==> src/rtl/log_serializer.sv <==
// Buffers one variable-length record per channel, picks the lowest-index
// pending channel, and sends its bytes MSB-first on a ready/strobe link.
//
// Ports:
//   clk, reset             clock and async active-high reset
//   ch_valid/data/len      per-channel record offer (byte 0 = MSB)
//   ch_ready               per-channel buffer empty
//   ch_inhibit             per-channel exclusion from arbitration
//   tx_ready               downstream can take a byte
//   tx_data, tx_strobe     byte out, strobe one cycle per byte
//   busy                   record transmission in progress
//   drop_count             per-channel saturating dropped-record counters
module log_serializer #(
  parameter int N_CH      = 3,
  parameter int REC_BYTES = 8,
  parameter int LEN_W     = 4,
  parameter int DROP_W    = 8
) (
  input  logic                         clk,
  input  logic                         reset,
  input  logic [N_CH-1:0]              ch_valid,
  input  logic [N_CH*REC_BYTES*8-1:0]  ch_data,
  input  logic [N_CH*LEN_W-1:0]        ch_len,
  output logic [N_CH-1:0]              ch_ready,
  input  logic [N_CH-1:0]              ch_inhibit,
  input  logic                         tx_ready,
  output logic [7:0]                   tx_data,
  output logic                         tx_strobe,
  output logic                         busy,
  output logic [N_CH*DROP_W-1:0]       drop_count
);

  localparam int REC_W = REC_BYTES * 8;
  localparam int IDX_W = (N_CH > 1) ? $clog2(N_CH) : 1;

  typedef enum logic {
    IDLE,
    SEND
  } state_t;

  state_t            state;
  logic [REC_W-1:0]  buf_data [N_CH];
  logic [LEN_W-1:0]  buf_len  [N_CH];
  logic [N_CH-1:0]   full;
  logic [DROP_W-1:0] drops    [N_CH];
  logic [REC_W-1:0]  shifter;
  logic [LEN_W-1:0]  count;

  logic [N_CH-1:0]   cap;
  logic [N_CH-1:0]   drop_ev;
  logic [LEN_W-1:0]  len_eff  [N_CH];
  logic              pick_any;
  logic [IDX_W-1:0]  pick_idx;
  logic              load;

  assign ch_ready = reset ? '0 : ~full;
  assign busy     = (state == SEND);
  assign load     = (state == IDLE) && pick_any;

  // Zero-length offers are ignored entirely: neither captured nor dropped.
  always_comb begin
    for (int i = 0; i < N_CH; i++) begin
      len_eff[i] = ch_len[i*LEN_W +: LEN_W];
      if (len_eff[i] > LEN_W'(REC_BYTES))
        len_eff[i] = LEN_W'(REC_BYTES);
      cap[i]     = ch_valid[i] && ch_ready[i]
                   && (len_eff[i] != '0);
      drop_ev[i] = ch_valid[i] && !ch_ready[i]
                   && (len_eff[i] != '0);
    end
  end

  always_comb begin
    pick_any = 1'b0;
    pick_idx = '0;
    for (int i = 0; i < N_CH; i++) begin
      if (!pick_any && full[i] && !ch_inhibit[i]) begin
        pick_any = 1'b1;
        pick_idx = IDX_W'(i);
      end
    end
  end

  always_comb begin
    for (int i = 0; i < N_CH; i++)
      drop_count[i*DROP_W +: DROP_W] = drops[i];
  end

  // Channel buffers and drop counters.
  always_ff @(posedge clk or posedge reset) begin
    if (reset) begin
      full <= '0;
      for (int i = 0; i < N_CH; i++) begin
        buf_data[i] <= '0;
        buf_len[i]  <= '0;
        drops[i]    <= '0;
      end
    end else begin
      for (int i = 0; i < N_CH; i++) begin
        if (load && (pick_idx == IDX_W'(i))) begin
          full[i] <= 1'b0;
        end else if (cap[i]) begin
          full[i]     <= 1'b1;
          buf_data[i] <= ch_data[i*REC_W +: REC_W];
          buf_len[i]  <= len_eff[i];
        end
        if (drop_ev[i] && (drops[i] != '1))
          drops[i] <= drops[i] + 1'b1;
      end
    end
  end

  // Transmit FSM; strobe is never high two cycles running, so a
  // registered downstream ready has time to drop.
  always_ff @(posedge clk or posedge reset) begin
    if (reset) begin
      state     <= IDLE;
      shifter   <= '0;
      count     <= '0;
      tx_data   <= '0;
      tx_strobe <= 1'b0;
    end else begin
      unique case (state)
        IDLE: begin
          tx_strobe <= 1'b0;
          if (pick_any) begin
            shifter <= buf_data[pick_idx];
            count   <= buf_len[pick_idx];
            state   <= SEND;
          end
        end
        SEND: begin
          if (tx_ready && !tx_strobe) begin
            tx_strobe <= 1'b1;
            tx_data   <= shifter[REC_W-1 -: 8];
            shifter   <= {shifter[REC_W-9:0], 8'h00};
            count     <= count - 1'b1;
            if (count == LEN_W'(1))
              state <= IDLE;
          end else begin
            tx_strobe <= 1'b0;
          end
        end
        default: state <= IDLE;
      endcase
    end
  end

endmodule

==> config.mk <==
export PLATFORM = asap7
export DESIGN_NAME = log_serializer
export DESIGN_NICKNAME = d
export VERILOG_FILES = /design/src/rtl/log_serializer.sv
export SDC_FILE = /design/constraint.sdc
export NUM_CORES = 1
export LEC_CHECK = 0
export BUFFER_PORTS_ARGS = -buffer_cell BUFx4_ASAP7_75t_R
export CAP_MARGIN = 20
export CORE_ASPECT_RATIO = 1.25
export CORE_MARGIN = 1
export CORE_UTILIZATION = 45
export CORNER = BC
export CTS_CLUSTER_DIAMETER = 50
export DETAILED_ROUTE_END_ITERATION = 16
export GPL_TIMING_DRIVEN = 0
export PLACE_DENSITY = 0.7
export SLEW_MARGIN = 20
export SYNTH_ARGS = -nofsm -noshare
export SYNTH_HDL_FRONTEND = slang
export SYNTH_SLANG_ARGS = --single-unit
==> constraint.sdc <==
# times in ps, capacitances in fF
create_clock -name clk -period 560 [get_ports clk]
set_input_delay 28 -clock clk [delete_from_list [all_inputs] [get_ports clk]]
set_output_delay 28 -clock clk [all_outputs]
set_load 1 [all_outputs]
==> metrics.md, run 1 <==
| Metric | Value |
|---|---|
| Status | `complete, no violations` |
| Vias/cell | `6.98` |
| YS warnings | `1` |
| Syn avg cell area | `0.163 µm²` |
| Clock sinks | `309` |
| Num ports | `250` |
| Unrepaired setup endpoints after global routing | `no` |
| Cell count after synthesis | `between 1000 and 1500` |
| Design Area, Final | `between 300 and 400 µm²` |
| Worst R2R Setup Slack | `around 310 ps` |
| Synth top cells by count | `309 x DFFASRHQNx1, 216 x OA21x2, 209 x NAND2x1` |
| Dpl hpwl | `4200 µm` |
| Psw | `~1.2 mW` |
| CP arrival | `approximately 240 ps` |
| CTS clk-pin slew, worst paths | `15 ps` |
| Final #Nets | `2561` |
| Number of diodes | `0` |
| CTS tree | `done` |
| Cts bufs inserted | `17` |
| ANT nets after route | `0` |
| Worst setup EP type | `output pin` |
| Seq/Total Area, Yosys | `0.534` |
| Die area | `581 µm²` |
| Vias in the first global route | `16800` |
| Die W | `roughly 22 µm` |
| CORE AREA | `484 µm²` |
| Leakage power total | `roughly 160 nW` |
| Largest net degree at the start of global routing | `about 80` |
| Peak VDD IR | `3.63 mV` |
| Fmax | `around 3700 MHz` |
| Period utilization | `0.480` |
| DRT Pass-1 Iters | `4` |
| Root Buffer | `BUFx8` |
| H-Tree Level Count | `1` |
| Slew Limit Fails | `0` |
| Starting Density | `0.453` |
| Worst clock skew | `7.17 ps` |
| Initial DRC count | `503` |
| Synth area leaders | `DFFASRHQNx1 53%, OA21x2 10%, NAND2x1 8.3%, OAI22x1 4.5%, AO221x1 3.9%` |
| Minimum clock period | `269 ps` |
| Routability congestion estimate | `approximately 0.57` |
| Yosys top cell area share | `0.534` |
| Synth async-reset ratio | `1.00` |
| Worst-Margin Slew | `between 150 and 200 ps` |
| Cell taking the most area after synthesis | `DFFASRHQNx1` |
| Global-route usage over all layers | `0.119` |
| CTS max path bufs | `3` |
| Crit path max fanout | `10` |
| Vias post-DR | `17700` |
| # port buffers | `248` |
| Clk pwr share | `0.160` |
| Sequential share of power | `0.447` |
| Max-cap viol count | `0` |
| Filler instances | `2373` |
| First-pass GRT wire length | `a little under 9000 µm` |
| Net Sw Frac | `0.325` |
| Final number of setup-violating endpoints | `0` |
| Power Total | `around 3.8 mW` |
| HP Class | `in2reg` |
| PD cells | `about 13000 mW/mm²` |
| Pint | `2.56 mW` |
| Yosys cell types | `32` |
| Max transition margin | `0.528` |
| Rows | `between 90 and 100` |
| Setup crit start kind | `register` |
| Critical path type | `reg2out` |
| Most frequent cell after synthesis | `DFFASRHQNx1` |
| Mapped Area | `219 µm²` |
| Die H | `~27 µm` |
| Logic gate share of total power | `0.394` |
| Fin. Hold Viols | `0` |
| Final hold slack | `~2.5 ps` |
| Post-cts sizing count | `0` |
| Post-Route WL | `5810 µm` |
| Layout cell share with drive strength beyond 1 | `0.481` |
| # DRC | `0` |
| Layout area overhead | `37.7%` |
| Yosys reg bits | `309` |
| Clk Latency, worst-skew pair | `67 ps` |
| Req. time, crit path | `532 ps` |
| Synth Flop Type | `DFFASRHQNx1` |
| DR WL/cell | `2.29 µm` |
| GRT overflow | `0` |
| DP Area | `265 µm²` |
## cell usage in the layout (no fill, tap or decap), types with 17 or more instances in the layout
cell type    netlist  layout
AND3x1            73      73
AO21x1            74      74
AO221x1           58      58
AOI21x1           20      20
BUFx16f            0      17
BUFx2             94     520
BUFx4              0     248
DFFASRHQNx1      309     309
INVx1             48      48
NAND2x1          209     209
OA211x2           61      61
OA21x2           216     216
OAI22x1           67      67
OR4x1             17      17
TIEHIx1            1     309
## worst max-delay path, stage by stage, from the launching register on
cell and delay [ps]:
DFFASRHQNx1 40, BUFx3 21, INVx1 19, BUFx2 29
BUFx2 33, BUFx4 28
## per-layer routing
metal / global-route usage / wire (µm) / up-vias
M1: - / - / 6465
M2: 0.266 / 1960 / 9825
M3: 0.261 / 3020 / 1254
M4: 0.0275 / 645 / 171
M5: 0.0245 / 182 / 0
M6: 0 / 0 / 0
M7: 0 / 0 / -
## sequential cells by signal, indices dropped and copies added (netlist names)
| register | flops |
|---|---|
| buf_len | 12 |
| full | 3 |
| tx_data | 8 |
| tx_strobe | 1 |
| buf_data | 192 |
| busy | 1 |
| count | 4 |
| shifter | 64 |
| drop_count | 24 |
## cell type report
cell class                 instances  area, µm²  area share
sequential                       309        117       0.388
multi-input combinational        865       90.4       0.299
tap                              182       5.31      0.0176
clock inverter                     7      0.612     0.00203
tie                              309       13.5      0.0447
timing repair buffer             677       57.3       0.190
inverter                          49       2.22     0.00733
clock buffer                      21       5.95      0.0197
buffer                           120       9.77      0.0323
## power by group through the flow
| stage | Sequential (mW) | Combinational (mW) | Clock [mW] |
|---|---|---|---|
| final | 1.69 | 1.49 | 0.606 |
| after floorplan | 1.68 | 1.15 | 0 |
| after global routing | 1.71 | 1.55 | 0.632 |
| after detailed placement | 1.71 | 1.41 | 0 |
| after CTS | 1.69 | 1.49 | 0.610 |
| after global placement | 1.72 | 1.40 | 0 |
## through the flow
| step | setup slack [ps] | std cells | TNS [ps] | utilization |
|---|---|---|---|---|
| 6_report | 291 | 2539 | 0 | 0.624 |
| 5_1_grt | 282 | 2539 | 0 | 0.624 |
| 4_1_cts | 289 | 2535 | 0 | 0.623 |
| 3_5_place_dp | 275 | 2085 | 0 | 0.546 |
| 3_3_place_gp | -107 | 2082 | -11623 | 0.544 |
| 2_1_floorplan | 40.5 | 1652 | 0 | - |
## timing repair
| item | in CTS | in global routing |
|---|---|---|
| setup buffers | 0 | 0 |
| endpoints found under the hold margin | 287 | 8 |
| hold buffers | 422 | 4 |
| endpoints found under the setup margin | 0 | 0 |
## worst paths after layout
check,startpoint,to,cells after the start
setup / recovery,busy,busy,5
setup reg to reg,full[1],buf_data[89],6
max in group asynchronous,reset,buf_data[42],5
min in group asynchronous,reset,buf_data[7],4
hold reg to reg,shifter[26],shifter[26],1
hold / removal,ch_valid[1],buf_len[4],4
## kinds of logic (layout without fill, tap and decap cells)
family / Yosys count / after routing / share of synthesized area
other: 1 / 309 / 0.000199
flip-flops: 309 / 309 / 0.534
buffers and inverters: 169 / 874 / 0.0543
XOR/XNOR: 11 / 11 / 0.00804
AND/OR/NAND/NOR: 345 / 345 / 0.140
AO/OA/AOI/OAI: 509 / 509 / 0.263
Note: power is estimated with default switching activity, not from simulation.
==> run 2: changes to the inputs <==
- clock period: 560 -> 260 ps (I/O delays scaled with it)
==> run 2 against run 1 <==
Compared with the run above:
- the flow now finishes with violations (negative hold slack)
- total power grew 140%
- largest power group is now combinational logic
- final area grew 9.5%
- wire length grew 11%
- largest cell class unchanged
- sequential share of layout area shrank 3.4 points
==> metrics.md, run 2 (same netlist as run 1, synthesis figures left out) <==
| Metric | Value |
|---|---|
| Fin. Hold Viols | `1 (was 0)` |
| Crit path max fanout | `10 (unchanged)` |
| Clk Latency, worst-skew pair | `70 ps (was 67 ps)` |
| Setup crit start kind | `register (unchanged)` |
| Leakage power total | `177 nW (was 156 nW)` |
| Period utilization | `0.955` |
| Clock sinks | `309 (unchanged)` |
| Slew Limit Fails | `0 (unchanged)` |
| Die area | `581 µm² (unchanged)` |
| PD cells | `27200 mW/mm² (was 12500 mW/mm²)` |
| Final #Nets | `2937 (was 2561)` |
| Die H | `26.7 µm (unchanged)` |
| Final number of setup-violating endpoints | `0 (unchanged)` |
| Levels on crit path | `8 (was 5)` |
| WP buf/inv | `3 (was 5)` |
| Worst path most repeated cell | `BUFx3 (was BUFx2)` |
| # DRC | `0 (unchanged)` |
| Die W | `21.8 µm (unchanged)` |
| Routability congestion estimate | `0.571 (was 0.573)` |
| Peak VDD IR | `9.09 mV (was 3.63 mV)` |
| Num ports | `250 (unchanged)` |
| Worst clock skew | `9.18 ps (was 7.17 ps)` |
| Commonest non-fill, non-tap cell in the layout | `BUFx2 (unchanged)` |
| Minimum clock period | `248 ps` |
| Setup WS pre-CTS | `-0.328 ps (was 275 ps)` |
| Cts bufs inserted | `18 (was 17)` |
| Layout cell share with drive strength beyond 1 | `0.554 (was 0.481)` |
| Dpl hpwl | `4170 µm (was 4200 µm)` |
| Vias in the first global route | `16800 (about the same)` |
| CP arrival | `300 ps (was 241 ps)` |
| Req. time, crit path | `312 ps (was 532 ps)` |
| Worst-path cell chain | `OR2x2, BUFx6f, NAND2x2, BUFx3, BUFx3, AO221x1, OA211x2, OAI22x1 (was BUFx3, INVx1, BUFx2, BUFx2, BUFx4)` |
| Vias/cell | `6.77 (was 6.98)` |
| Largest Register | `buf_data (unchanged)` |
| Violated checks | `negative hold slack` |
| Fmax | `4030 MHz` |
| Largest net degree at the start of global routing | `104 (was 82)` |
| CP delay by family, top | `compound AO/OA/AOI/OAI gates (was buffers and inverters)` |
| Crit-path slowest cell | `DFFASRHQNx1 (unchanged)` |
| # port buffers | `248 (unchanged)` |
| Most frequent cells in the layout | `895 x BUFx2, 309 x DFFASRHQNx1, 309 x TIEHIx1, 248 x BUFx4, 216 x OA21x2 (was 520 x BUFx2, 309 x DFFASRHQNx1, 309 x TIEHIx1, 248 x BUFx4, 216 x OA21x2)` |
| PnR worst setup slack | `11.7 ps (was 291 ps)` |
| Design Area, Final | `331 µm² (was 302 µm²)` |
| Rows | `91 (unchanged)` |
| DRT Pass-1 Iters | `4 (unchanged)` |
| HP Class | `in2async (was in2reg)` |
| Final hold slack | `-0.355 ps (was 2.50 ps)` |
| Root Buffer | `BUFx8 (unchanged)` |
| CTS tree | `done (unchanged)` |
| Vias post-DR | `19800 (was 17700)` |
| CTS clk-pin slew, worst paths | `24 ps (was 15 ps)` |
| H-Tree Level Count | `1 (unchanged)` |
| Post-Route WL | `6480 µm (was 5810 µm)` |
| CTS max path bufs | `3 (unchanged)` |
| DP Area | `265 µm² (about the same)` |
| Unrepaired setup endpoints after global routing | `no (unchanged)` |
| Layout area overhead | `50.8% (was 37.7%)` |
| Max reg flops | `192 (unchanged)` |
| Worst-Margin Slew | `150 ps (was 151 ps)` |
| GRT overflow | `0 (unchanged)` |
| Status | `complete, but fails checks (was complete, no violations)` |
| Setup Fix Bufs, Post-CTS | `0 (unchanged)` |
| Initial DRC count | `399 (was 503)` |
| Global-route usage over all layers | `0.120 (was 0.119)` |
| First-pass GRT wire length | `9000 µm (was 8930 µm)` |
| DR WL/cell | `2.22 µm (was 2.29 µm)` |
| Starting Density | `0.453 (unchanged)` |
| Worst setup EP type | `register (was output pin)` |
| ANT nets after route | `0 (unchanged)` |
| Worst r2r path cells | `8 (was 6)` |
| CORE AREA | `484 µm² (unchanged)` |
| Number of diodes | `0 (unchanged)` |
| Max-cap viol count | `0 (unchanged)` |
| Max transition margin | `0.532 (was 0.528)` |
| Critical path type | `reg2reg (was reg2out)` |
| Final setup TNS | `0 ps (unchanged)` |
| Worst path max stage delay | `58 ps (was 40 ps)` |
-- run 2: where the power goes --
part	switching [mW]	leakage [nW]	total, mW	internal [mW]
clock	0.673	7.25	1.42	0.748
combinational	1.56	133	3.93	2.37
sequential	0.660	37.1	3.65	2.99
-- run 2: per-layer routing --
metal  wire length [µm]  up-vias  share of wire  track usage
M1                    -     7219              -            -
M2                 2130    10800           0.33        0.274
M3                 3470     1516           0.54        0.264
M4                  693      179           0.11       0.0258
M5                  180        2          0.028       0.0218
M6                    3        0        0.00046            0
M7                    0        -              0            0
-- run 2: what timing repair did --
item	CTS	global route
endpoints found under the hold margin	280	269
resized for setup	0	2
setup endpoints to repair	0	41
hold buffers	424	378
-- run 2: final timing paths --
path	start	to	slack, ps
worst max register to register	full[0]	shifter[63]	12
worst max-delay path	full[0]	shifter[63]	12
max in group asynchronous	reset	buf_data[97]	139
worst min-delay path	reset	buf_len[4]	-0.4
worst min register to register	drop_count[6]	drop_count[7]	37
min in group clk	ch_len[10]	buf_len[2]	0.4
-- run 2: stage by stage --
| step | cells | util | total power, mW |
|---|---|---|---|
| 5_1_grt | 2918 | 0.683 | 9.24 |
| 4_1_cts | 2541 | 0.626 | 8.63 |
| 3_5_place_dp | 2085 | 0.546 | 6.72 |
| 6_report | 2918 | 0.683 | 9.00 |
| 3_3_place_gp | 2082 | 0.545 | 6.69 |
| 2_1_floorplan | 1652 | - | 6.07 |
-- run 2: layout make-up --
cell class / count / area [µm²]
Inverter: 49 / 2.25
Timing Repair Buffer: 1053 / 84.7
Clock buffer: 24 / 6.71
Tap cell: 182 / 5.31
Sequential cell: 309 / 117
Buffer: 119 / 9.70
Tie cell: 309 / 13.5
Fill cell: 2155 / 153
Multi-Input combinational cell: 865 / 90.6
Clock inverter: 8 / 0.977
-- run 2: tightest hold or removal path: stages --
cell and delay (ps):
BUFx2 10, BUFx2 12, BUFx4 19, BUFx2 19, INVx8 12
